[src/rtl/seg7_scan_reader.sv]
// ============================================================================
// Module   : seg7_scan_reader
// Purpose  : Rebuilds the 16-bit value shown on a multiplexed 4-digit 7-segment bus.
// Revision : 1.0 - initial release
// ============================================================================
`default_nettype none

module seg7_scan_reader #(
  parameter bit SEG_ACTIVE_LOW = 1'b1,
  parameter int STABLE_CYCLES  = 4,
  parameter int TIMEOUT_CYCLES = 1024
) (
  input  logic        clk,
  input  logic        reset,
  input  logic [6:0]  seg_in,
  input  logic        dp_in,
  input  logic [3:0]  dig_en,
  output logic [15:0] value,
  output logic        dp_out,
  output logic        valid,
  output logic        err,
  output logic [3:0]  err_digit,
  output logic        timeout
);

  localparam int c_SCW = $clog2(STABLE_CYCLES + 1);
  localparam int c_TCW = $clog2(TIMEOUT_CYCLES);
  localparam logic [c_SCW-1:0] c_STABLE = c_SCW'(STABLE_CYCLES);
  localparam logic [c_TCW-1:0] c_TLAST  = c_TCW'(TIMEOUT_CYCLES - 1);

  typedef enum logic [1:0] {
    S_IDLE   = 2'd0,
    S_SETTLE = 2'd1,
    S_HOLD   = 2'd2
  } state_t;

  state_t             r_state, w_state_nxt;
  logic [3:0]         r_lat_en;
  logic [6:0]         r_lat_seg;
  logic               r_lat_dp;
  logic [c_SCW-1:0]   r_cnt;
  logic [c_TCW-1:0]   r_tcnt;
  logic [3:0]         r_mask;
  logic [15:0]        r_sh_val;
  logic [3:0]         r_sh_err;
  logic               r_sh_dp;

  logic [6:0]         w_seg;
  logic               w_dp;
  logic               w_onehot;
  logic               w_same;
  logic               w_load;
  logic               w_cnt_inc;
  logic               w_cap;
  logic [3:0]         w_cap_bit;
  logic [4:0]         w_dec;
  logic               w_done;
  logic               w_expire;
  logic [3:0]         w_base;

  // Returns {undecodable, nibble}; unknown patterns decode to nibble 0.
  function automatic logic [4:0] f_decode(input logic [6:0] p);
    logic [4:0] r;
    case (p)
      7'h3F:   r = 5'h00;
      7'h06:   r = 5'h01;
      7'h5B:   r = 5'h02;
      7'h4F:   r = 5'h03;
      7'h66:   r = 5'h04;
      7'h6D:   r = 5'h05;
      7'h7D:   r = 5'h06;
      7'h07:   r = 5'h07;
      7'h7F:   r = 5'h08;
      7'h6F:   r = 5'h09;
      7'h77:   r = 5'h0A;
      7'h7C:   r = 5'h0B;
      7'h39:   r = 5'h0C;
      7'h5E:   r = 5'h0D;
      7'h79:   r = 5'h0E;
      7'h71:   r = 5'h0F;
      default: r = 5'h10;
    endcase
    return r;
  endfunction

  assign w_seg    = SEG_ACTIVE_LOW ? ~seg_in : seg_in;
  assign w_dp     = SEG_ACTIVE_LOW ? ~dp_in  : dp_in;
  assign w_onehot = (dig_en != 4'd0) && ((dig_en & (dig_en - 4'd1)) == 4'd0);
  assign w_same   = (dig_en == r_lat_en) && (w_seg == r_lat_seg) && (w_dp == r_lat_dp);

  always_comb begin
    w_state_nxt = r_state;
    w_load      = 1'b0;
    w_cnt_inc   = 1'b0;
    w_cap       = 1'b0;
    case (r_state)
      S_IDLE: begin
        if (w_onehot) begin
          w_load      = 1'b1;
          w_state_nxt = S_SETTLE;
        end
      end
      S_SETTLE: begin
        // The latched sample has been seen STABLE_CYCLES times; commit it.
        w_cap = (r_cnt == c_STABLE);
        if (w_same) begin
          if (w_cap) w_state_nxt = S_HOLD;
          else       w_cnt_inc   = 1'b1;
        end else if (w_onehot) begin
          w_load = 1'b1;
        end else begin
          w_state_nxt = S_IDLE;
        end
      end
      S_HOLD: begin
        if (!w_same) begin
          if (w_onehot) begin
            w_load      = 1'b1;
            w_state_nxt = S_SETTLE;
          end else begin
            w_state_nxt = S_IDLE;
          end
        end
      end
      default: w_state_nxt = S_IDLE;
    endcase
  end

  assign w_dec     = f_decode(r_lat_seg);
  assign w_cap_bit = w_cap ? r_lat_en : 4'd0;
  assign w_done    = (r_mask == 4'hF);
  assign w_expire  = !w_done && (r_mask != 4'd0) && (r_tcnt == c_TLAST);
  // Mask as seen by this cycle's capture: completion/timeout start a fresh frame.
  assign w_base    = (w_done || w_expire) ? 4'd0 : r_mask;

  always_ff @(posedge clk) begin
    if (reset) begin
      r_state   <= S_IDLE;
      r_lat_en  <= 4'd0;
      r_lat_seg <= 7'd0;
      r_lat_dp  <= 1'b0;
      r_cnt     <= '0;
    end else begin
      r_state <= w_state_nxt;
      if (w_load) begin
        r_lat_en  <= dig_en;
        r_lat_seg <= w_seg;
        r_lat_dp  <= w_dp;
        r_cnt     <= c_SCW'(1);
      end else if (w_cnt_inc) begin
        r_cnt <= r_cnt + c_SCW'(1);
      end
    end
  end

  always_ff @(posedge clk) begin
    if (reset) begin
      r_mask    <= 4'd0;
      r_tcnt    <= '0;
      r_sh_val  <= 16'd0;
      r_sh_err  <= 4'd0;
      r_sh_dp   <= 1'b0;
      value     <= 16'd0;
      dp_out    <= 1'b0;
      valid     <= 1'b0;
      err       <= 1'b0;
      err_digit <= 4'd0;
      timeout   <= 1'b0;
    end else begin
      r_mask  <= w_base | w_cap_bit;
      valid   <= w_done;
      timeout <= w_expire;

      if (w_cap && (w_base == 4'd0)) r_tcnt <= '0;
      else if (w_base != 4'd0)       r_tcnt <= r_tcnt + c_TCW'(1);

      if (w_expire) begin
        r_sh_val <= 16'd0;
        r_sh_err <= 4'd0;
        r_sh_dp  <= 1'b0;
      end
      for (int d = 0; d < 4; d++) begin
        if (w_cap_bit[d]) begin
          r_sh_val[d*4 +: 4] <= w_dec[3:0];
          r_sh_err[d]        <= w_dec[4];
        end
      end
      if (w_cap_bit[3]) r_sh_dp <= r_lat_dp;

      if (w_done) begin
        value     <= r_sh_val;
        dp_out    <= r_sh_dp;
        err_digit <= r_sh_err;
        err       <= |r_sh_err;
      end
    end
  end

endmodule

`default_nettype wire

[config.mk]
export PLATFORM = ihp-sg13g2
export DESIGN_NAME = seg7_scan_reader
export DESIGN_NICKNAME = d
export VERILOG_FILES = /design/src/rtl/seg7_scan_reader.sv
export SDC_FILE = /design/constraint.sdc
export NUM_CORES = 1
export LEC_CHECK = 0
export ABC_CLOCK_PERIOD_IN_PS = 3010
export BUFFER_PORTS_ARGS = -buffer_cell sg13g2_buf_2
export CORE_ASPECT_RATIO = 0.7
export CORE_MARGIN = 20
export CORE_UTILIZATION = 35
export CTS_CLUSTER_SIZE = 6
export DETAILED_ROUTE_END_ITERATION = 8
export GPL_TIMING_DRIVEN = 1
export PLACE_DENSITY = 0.59
export SLEW_MARGIN = 30
export SYNTH_ARGS = -nofsm -noshare
export SYNTH_HDL_FRONTEND = slang
export SYNTH_SLANG_ARGS = --single-unit
export TNS_END_PERCENT = 30
[constraint.sdc]
create_clock -name clk -period 3.01 [get_ports clk]
set_input_delay 0.602 -clock clk [delete_from_list [all_inputs] [get_ports clk]]
set_output_delay 0.602 -clock clk [all_outputs]
set_load 0.02 [all_outputs]
==> results of run 1 <==
==> cell type report <==
class / instances / area [um^2]
multi-input cells: 305 / 3040
repair buffers: 62 / 517
clock buffers: 17 / 749
inverters: 10 / 54.4
flip-flops and latches: 76 / 3720
tie cells: 76 / 552
fillers: 1142 / 10700
clock inverters: 4 / 21.8
==> final timing paths <==
kind	to	cells after the start	slack (ns)	from
setup reg to reg	r_lat_seg[5]$_SDFFE_PP0P_	7	1.34	r_lat_seg[1]$_SDFFE_PP0P_
hold / removal	value[14]$_SDFFE_PP0P_	2	0.29	r_sh_val[14]$_SDFFE_PP0P_
setup / recovery	r_lat_seg[5]$_SDFFE_PP0P_	8	1.27	dig_en[1]
hold reg to reg	value[14]$_SDFFE_PP0P_	2	0.29	r_sh_val[14]$_SDFFE_PP0P_
==> worst register-to-register path, stage by stage, from the launching register on <==
cell,delay (ns)
dfrbpq_1,0.27
xor2_1,0.20
and4_1,0.22
nand4_1,0.13
nand3_1,0.18
buf_1,0.26
mux2_2,0.23
nor2_1,0.06
==> layer usage <==
metal | share of wire [%] | vias to the layer above | wire length (um)
Metal5 | 0 | - | 0
Metal4 | 2.1 | 0 | 273
Metal2 | 51 | 1388 | 6500
Metal1 | - | 1671 | -
Metal3 | 47 | 40 | 6090
==> flip-flops by register name, summed over array words and instances (netlist names) <==
name	cells
r_sh_val	16
value	16
r_tcnt	10
r_lat_seg	7
err_digit	4
r_lat_en	4
r_mask	4
r_sh_err	4
r_cnt	3
r_state	2
dp_out	1
err	1
r_lat_dp	1
r_sh_dp	1
timeout	1
valid	1
==> logic make-up after synthesis <==
| group | share of synthesized area (%) |
|---|---|
| simple gates | 25.0 |
| flops | 52.1 |
| compound gates | 9.22 |
| buf+inv | 5.11 |
| xor+xnor | 4.88 |
| mux | 3.56 |
| other cells | 0.102 |
==> power groups by stage <==
stage	clock (uW)	sequential (uW)	combinational [uW]
after global placement	0	1410	99.4
after floorplan	0	1400	92.6
after global routing	1190	1400	115
after detailed placement	0	1410	101
final	1130	1400	103
after CTS	1150	1400	102
==> placed cells by master, fill, tap and decap left out, drive strengths merged <==
cell and count:
buf 79, dfrbpq 76, tiehi 76, nand2 71, a21oi 52, nand3 31
nor2 28, inv 14, xor2 13, nor2b 13, mux2 13, xnor2 11
nor4 10, and2 8, o21ai 8, nand2b 8, nand4 7, and4 6
and3 5, a21o 5, nor3 3, nand3b 3, or2 3, a221oi 2
a22oi 2, or4 2, or3 1
==> stage by stage <==
step,instance area (um^2),worst slack (ns)
global placement,7890,1.03
detailed placement,7890,0.975
floorplan,7680,1.44
CTS,8660,1.29
finish,8660,1.27
global route,8660,1.17
==> out/results.ini, run 1 <==
[power]
internal_power_uw=2220
finalPower_uw=2630
switching_share_pct=15.3
clkPwrFrac_pct=43.0
power_frac_comb_pct=3.9
p_per_area_nw_per_um2=304
irDropWorstVdd_v=0.0102
seqPwrFrac_pct=53.1
p_leak_uw=0.712
power_switching_uw=403

[clocking]
ctsHoldBuffers=0
ctsResizeCount=0
clk-insertion-delay-late_ns=0.30
clockRootBuffer=buf_8
clk_path_buf_depth=2
cts_max_level=4
path_clk_slew_ns=0.03
cts_buffers=17
cts_tree=done
clock-sinks=76
cts_setup_buffers=0

[global_routing]
gr-usage-metal2_pct=12.8
busiest_layer=Metal2
grt_remaining_overflow=0
antenna_found_initial=0
gr-usage-metal3_pct=9.23
grt_pass1_wl_um=21100
grt_max_degree=17
grt_use_total_pct=5.41
use_metal4_pct=0
grt_pass1_vias=3298

[detailed_routing]
drt-total-wl_um=12900
vias=3099
wl_per_cell_um=23.4
firstDrtPassIters=5
drt_iter0_drc=128
drt-vias-per-instance=5.63
ant_nets=0
drc=0

[timing]
fin_tns_setup_ns=0
period_share_pct=57.7
skew_ns=0.00782
finalHoldViolCount=0
rsz0062_at_grt=false
max_freq_mhz=576
period_minus_slack_ns=1.74
hold_ws_ns=0.294
worstMarginPinSlew_ns=0.343
setup_viol=0
drv_fanout=1
max_slew_margin_pct=86.3
maxSlewViolCount=0

[place]
place_inst=529
port_buffers=37
gp_congestion=0.485
hpwl_um=9960

[run_status]
status=finished with violations
violations=max-fanout violations

[floorplanning]
rows=30
dieWidth_um=211
tap-cell-count=0
core_area_um2=19300
io_pins=38
initial_utilization_pct=36.9
die_y_um=159
die_area_um2=33600

[setup_path]
crit_chain=buf_2 > xor2_1 > nor4_2 > nand4_1 > nand3_1 > buf_1 > mux2_2 > nor2_1
cp-start-kind=input pin
end_kind=flop
required_ns=3.18
critical_path_class=in2reg
crit_fanout=8
worst-path-buf-inv=2
critical_path.top_delay_family=simple AND/OR/NAND/NOR gates
slowest_stage=buf_1
crit_arrival_ns=1.90
crit_path_max_incr_delay_ns=0.26

[layout]
drive_gt1_share_pct=13.1
final_core_util_pct=44.8
nets=562
fin_cells=550
syn_to_final_growth_pct=21.3
antennaDiodeCount=0

[synth]
synthDistinctLibCells=37
synth_top_area_cell=dfrbpq_1
avgSynthCellArea_um2=17.2
yosysSeqAreaShare_pct=52.1
synth_cells=415
synth_flop_cell=dfrbpq_1
yosys_warnings=1
synth_top_area_share_pct=52.1
syn-cell-area_um2=7140
synthTopCellsByArea=dfrbpq_1 52%, nand2_1 7.1%, a21oi_1 6.6%
synthMostInstantiatedCell=dfrbpq_1
synth_common_cells=76 x dfrbpq_1, 70 x nand2_1, 52 x a21oi_1, 31 x nand3_1, 28 x nor2_1
synth_seq_cells=76

[min_path]
min_path_type=reg2reg

[job]
maxCapViolations=0

Note: power is estimated with default switching activity, not from simulation.
==> run 2, diff against run 1 <==
--- a/config.mk
+++ b/config.mk
@@ -5,7 +5,8 @@
 export SDC_FILE = /design/constraint.sdc
 export NUM_CORES = 1
 export LEC_CHECK = 0
-export ABC_CLOCK_PERIOD_IN_PS = 3010
+export ABC_AREA = 1
+export ABC_CLOCK_PERIOD_IN_PS = 1560
 export BUFFER_PORTS_ARGS = -buffer_cell sg13g2_buf_2
 export CORE_ASPECT_RATIO = 0.7
 export CORE_MARGIN = 20
@@ -13,7 +14,7 @@
 export CTS_CLUSTER_SIZE = 6
 export DETAILED_ROUTE_END_ITERATION = 8
 export GPL_TIMING_DRIVEN = 1
-export PLACE_DENSITY = 0.59
+export PLACE_DENSITY = 0.6
 export SLEW_MARGIN = 30
 export SYNTH_ARGS = -nofsm -noshare
 export SYNTH_HDL_FRONTEND = slang
==> constraint.sdc (replaced) <==
create_clock -name clk -period 1.56 [get_ports clk]
set_input_delay 0.312 -clock clk [delete_from_list [all_inputs] [get_ports clk]]
set_output_delay 0.312 -clock clk [all_outputs]
set_load 0.02 [all_outputs]
==> run 2 against run 1 <==
- the run still ends with max-fanout violations unresolved
- clock skew grew 0.0026 ns
- non-clock buffer count up 19
- clock power rose by 96%
- sequential power is 94% higher
- largest cell class unchanged
- global-route usage up 0.34 points
- sequential cell count is the same
- count of clock-buffer cells in the layout did not move
- synthesized cell count rose by 24%
- via count is 15% higher
- largest power group unchanged
- cell count up 21%
==> out/results.ini, run 2 <==
[run_status]
status=finished with violations
violations=max-fanout violations

[detailed_routing]
ant_nets=0
drt-total-wl_um=14100
drt_iter0_drc=156
drt-vias-per-instance=5.38
vias=3570
firstDrtPassIters=4
drc=0
wl_per_cell_um=21.2

[floorplanning]
die_area_um2=34900
initial_utilization_pct=36.6
die_y_um=162
dieWidth_um=215
io_pins=38
tap-cell-count=0
rows=31
core_area_um2=20400

[timing]
drv_fanout=1
period_share_pct=89.7
rsz0062_at_grt=false
setup_viol=0
skew_ns=0.0104
maxSlewViolCount=0
worstMarginPinSlew_ns=0.318
finalHoldViolCount=0
period_minus_slack_ns=1.40
max_slew_margin_pct=87.3
fin_tns_setup_ns=0
max_freq_mhz=715

[layout]
fin_cells=664
fillCellCount=1250
top_regs=r_sh_val: 16 flops, value: 16 flops, r_tcnt: 10 flops
regArea_um2=3720
nets=676
final_core_util_pct=45.2
antennaDiodeCount=0
syn_to_final_growth_pct=23.3
drive_gt1_share_pct=11.1
final_cell_mix=76 x tiehi, 75 x dfrbpq_1, 72 x nor2_1
multi_input_area_um2=3190
layout_commonest_cell=tiehi

[global_routing]
grt_pass1_vias=3780
antenna_found_initial=0
grt_pass1_wl_um=22800
grt_remaining_overflow=0
grt_use_total_pct=5.75
grt_max_degree=17

[job]
maxCapViolations=0

[synth]
synth_flop_cell=dfrbpq_1
yosys_warnings=1
synth_seq_cells=76
synth_cells=513
synth_top_area_share_pct=49.8
avgSynthCellArea_um2=14.6
syn-cell-area_um2=7480
yosysSeqAreaShare_pct=49.8
synthTopCellsByArea=dfrbpq_1 50%, a21oi_1 7.6%, nor2_1 7.0%
synth_top_area_cell=dfrbpq_1
synth_common_cells=76 x dfrbpq_1, 72 x nor2_1, 66 x nand2_1, 63 x a21oi_1, 55 x inv_1
synthDistinctLibCells=29
synthMostInstantiatedCell=dfrbpq_1

[setup_path]
crit_arrival_ns=1.57
reg2regPathDepth=10
crit_path_max_incr_delay_ns=0.23
rr_startpoint=r_tcnt[0]$_SDFFE_PP0P_
critical_path_class=reg2reg
slowest_stage=dfrbpq_1
ff2ff_setup_slack_ns=0.16
crit_fanout=8
worst-path-buf-inv=1
cp-start-kind=flop
crit_chain=nand3_1 > nor2_2 > nand2_2 > nor2_2 > nand2_2 > nor3_2 > nand2_2 > buf_2 > nand3_1 > a21oi_1
crit_end=r_sh_val[0]$_SDFFE_PP0P_
reg2reg_to=r_sh_val[0]$_SDFFE_PP0P_
cp-startpoint=r_tcnt[0]$_SDFFE_PP0P_
critical_path.top_delay_family=simple AND/OR/NAND/NOR gates
end_kind=flop
required_ns=1.73
crit_top_cell=nand2_2
crit_cells=10

[power]
finalPower_uw=5160
p_leak_uw=0.741
p_per_area_nw_per_um2=559
irDropWorstVdd_v=0.0284

[place]
place_inst=635
gp_congestion=0.480
port_buffers=37
hpwl_um=11100

[clocking]
cts_buffers=17
clock-sinks=76
cts_max_level=4
clockRootBuffer=buf_8
cts_tree=done
clk-insertion-delay-late_ns=0.30
path_clk_slew_ns=0.03
clk_path_buf_depth=2

[min_path]
min_path_type=in2reg

-- run 2: per-stage QoR --
stage	setup WS [ns]	hold slack (ns)	area, um^2
after global placement	0.0237	0.277	8380
final	0.161	0.166	9220
after global routing	0.00655	0.144	9220
after CTS	0.0599	0.151	9160
after detailed placement	-0.00606	0.279	8380
after floorplan	0.316	0.275	8030
-- run 2: cell type report --
class	instances	share of cell area, %
Clock buffer	17	8.12
Clock inverter	4	0.236
Inverter	56	3.32
Multi-Input combinational cell	354	34.5
Sequential cell	76	40.4
Tie cell	76	5.98
Timing Repair Buffer	81	7.42
-- run 2: cells by family after synthesis --
| kind of cell | after synthesis | share of synthesized area [%] |
|---|---|---|
| buffers and inverters | 82 | 7.59 |
| DFF | 76 | 49.8 |
| xor gates and xnor gates | 28 | 5.43 |
| AOI/OAI and AO/OA | 95 | 11.7 |
| other | 1 | 0.0970 |
| and+or+nand+nor | 231 | 25.4 |
-- run 2: worst min path at each step --
| stage | startpoint | endpoint | slack (ns) | cells past startpoint |
|---|---|---|---|---|
| floorplan | r_tcnt[9]$_SDFFE_PP0P_ | r_tcnt[9]$_SDFFE_PP0P_ | 0.27 | 2 |
| global placement | dp_out$_SDFFE_PP0P_ | dp_out$_SDFFE_PP0P_ | 0.28 | 2 |
| detailed placement | dp_out$_SDFFE_PP0P_ | dp_out$_SDFFE_PP0P_ | 0.28 | 2 |
| CTS | reset | valid$_SDFF_PP0_ | 0.15 | 2 |
| global route | reset | valid$_SDFF_PP0_ | 0.14 | 2 |
| finish | reset | valid$_SDFF_PP0_ | 0.17 | 2 |
-- run 2: what timing repair did --
action,4_1_cts,5_1_grt
hold buffers,0,0
pin swaps,0,6
setup endpoints to repair,12,37
cloned,0,0
gates resized for setup,1,3
setup buffers,0,8
-- run 2: per-layer routing --
| layer | part of all wire (%) | track usage (%) | wire length [um] |
|---|---|---|---|
| Metal2 | 51 | 13.3 | 7210 |
| Metal3 | 47 | 9.95 | 6620 |
| Metal5 | 0 | 0 | 0 |
| Metal4 | 1.9 | 0.0894 | 275 |
-- run 2: power by group --
| group | total (uW) | internal [uW] | switching, uW |
|---|---|---|---|
| registers | 2710 | 2680 | 28.5 |
| logic | 242 | 82.8 | 159 |
| clock network | 2210 | 1540 | 665 |
| total | 5160 | 4300 | 853 |
==> run 3, diff against run 2 <==
--- a/config.mk
+++ b/config.mk
@@ -8,13 +8,15 @@
 export ABC_AREA = 1
 export ABC_CLOCK_PERIOD_IN_PS = 1560
 export BUFFER_PORTS_ARGS = -buffer_cell sg13g2_buf_2
+export CELL_PAD_IN_SITES_DETAIL_PLACEMENT = 1
+export CELL_PAD_IN_SITES_GLOBAL_PLACEMENT = 2
 export CORE_ASPECT_RATIO = 0.7
 export CORE_MARGIN = 20
 export CORE_UTILIZATION = 35
 export CTS_CLUSTER_SIZE = 6
 export DETAILED_ROUTE_END_ITERATION = 8
 export GPL_TIMING_DRIVEN = 1
-export PLACE_DENSITY = 0.6
+export PLACE_DENSITY = 0.84
 export SLEW_MARGIN = 30
 export SYNTH_ARGS = -nofsm -noshare
 export SYNTH_HDL_FRONTEND = slang
==> run 3 against run 2 <==
- the flow still finishes with violations (max-fanout violations)
- critical path depth unchanged
- worst hold slack better by 0.067 ns
- power about the same
==> out/results.ini, run 3 (same netlist as run 2, synthesis figures left out) <==
[run_status]
status=finished with violations
violations=max-fanout violations

[detailed_routing]
drt-vias-per-instance=5.31
drt-total-wl_um=14900
wl_per_cell_um=22.5
ant_nets=0
drt_iter0_drc=91
vias=3529
drc=0
firstDrtPassIters=4

[floorplanning]
rows=31
io_pins=38
dieWidth_um=215
core_area_um2=20400
die_area_um2=34900
die_y_um=162
tap-cell-count=0
initial_utilization_pct=36.6

[layout]
postLayoutCellArea_um2=9230
final_cell_mix=76 x tiehi, 74 x dfrbpq_1, 71 x nor2_1
antennaDiodeCount=0
nets=677
multi_input_area_um2=3190
fillCellCount=1493
top_regs=r_sh_val: 16 flops, value: 16 flops, r_tcnt: 10 flops
syn_to_final_growth_pct=23.3
layout_commonest_cell=tiehi
regArea_um2=3730
drive_gt1_share_pct=11.7

[place]
postPlaceCellArea_um2=8380
port_buffers=37
hpwl_um=11700
gp_congestion=0.475

[power]
switching_share_pct=16.5
power_frac_comb_pct=4.9
p_per_area_nw_per_um2=559
clkPwrFrac_pct=42.6
irDropWorstVdd_v=0.0101
seqPwrFrac_pct=52.5
p_leak_uw=0.676
finalPower_uw=5160
internal_power_uw=4310
power_switching_uw=852

[clocking]
clockRootBuffer=buf_8
cts_tree=done
cts_buffers=17
clock-sinks=76
clk_path_buf_depth=2
path_clk_slew_ns=0.03
cts_max_level=4
clk-insertion-delay-late_ns=0.29

[setup_path]
crit_fanout=8
slowest_stage=dfrbpq_1
cp-start-kind=flop
critical_path_class=reg2reg
end_kind=flop
worst-path-buf-inv=1
critical_path.top_delay_family=simple AND/OR/NAND/NOR gates
crit_cells=10
crit_arrival_ns=1.59
crit_chain=nand3_1 > nor2_2 > nand2_2 > nor2_2 > nand2_2 > nor3_2 > nand2_2 > buf_2 > nand3_1 > a21oi_1
crit_path_max_incr_delay_ns=0.22
required_ns=1.73
reg2regPathDepth=10
crit_top_cell=nand2_2

[timing]
worstMarginPinSlew_ns=0.284
period_minus_slack_ns=1.42
period_share_pct=91.0
max_slew_margin_pct=88.7
max_freq_mhz=705
setup_viol=0
drv_fanout=1
finalHoldViolCount=0
skew_ns=0.00525
maxSlewViolCount=0
rsz0062_at_grt=true

[global_routing]
grt_use_total_pct=5.95
antenna_found_initial=0
grt_max_degree=17
grt_pass1_vias=3943
grt_pass1_wl_um=23900
grt_remaining_overflow=0

[job]
maxCapViolations=0

[min_path]
min_path_cells=4
min_path_type=in2reg

[run 3: layout make-up]
cell class | count | area share, %
clock buffer | 17 | 8.12
clock inverter | 4 | 0.236
inverter | 56 | 3.34
multi-input combinational | 354 | 34.6
sequential | 76 | 40.4
tie | 76 | 5.98
timing repair buffer | 82 | 7.35
[run 3: layer usage]
layer   share of wire [%]  routed length (um)  global-route usage [%]  vias to the layer above
Metal1                  -                   -                       -                     1950
Metal2                 52                7820                    13.9                     1558
Metal3                 47                7040                    10.3                       21
Metal4               0.66                  98                       0                        0
Metal5                  0                   0                       0                        -
[run 3: final timing paths]
kind	startpoint	to	slack (ns)
max	r_tcnt[0]$_SDFFE_PP0P_	r_sh_val[13]$_SDFFE_PP0P_	0.14
min reg2reg	dp_out$_SDFFE_PP0P_	dp_out$_SDFFE_PP0P_	0.29
min	seg_in[4]	r_lat_seg[4]$_SDFFE_PP0P_	0.23
max reg2reg	r_tcnt[0]$_SDFFE_PP0P_	r_sh_val[13]$_SDFFE_PP0P_	0.14
[run 3: repair_timing]
| action | CTS | global route |
|---|---|---|
| resized for setup | 2 | 7 |
| pin swaps | 0 | 7 |
| endpoints found under the setup margin | 21 | 49 |
| setup buffers | 0 | 7 |
| hold buffers | 0 | 0 |
[run 3: power by group through the flow]
stage                     logic [uW]  clock network, uW  registers, uW
final                            251               2200           2710
after global routing             288               2320           2710
after CTS                        241               2240           2710
after detailed placement         240                  0           2730
after global placement           234                  0           2730
after floorplan                  186                  0           2720
[run 3: stage by stage]
stage               std cells  util [%]  setup slack (ns)  setup TNS, ns  hold WS, ns
CTS                       658      44.9           0.00228              0        0.215
finish                    665      45.2             0.141              0        0.232
global placement          637      41.0            0.0114              0        0.276
detailed placement        637      41.0           -0.0360         -0.117        0.281
global route              665      45.2           -0.0246        -0.0974        0.218
floorplan                 588         -             0.316              0        0.275
[run 3: worst min-delay path: cells and delay by family]
family	cells	cell delay, ns
AOI/OAI and AO/OA	1	0.05
buffers and inverters	1	0.06
and+or+nand+nor	2	0.07
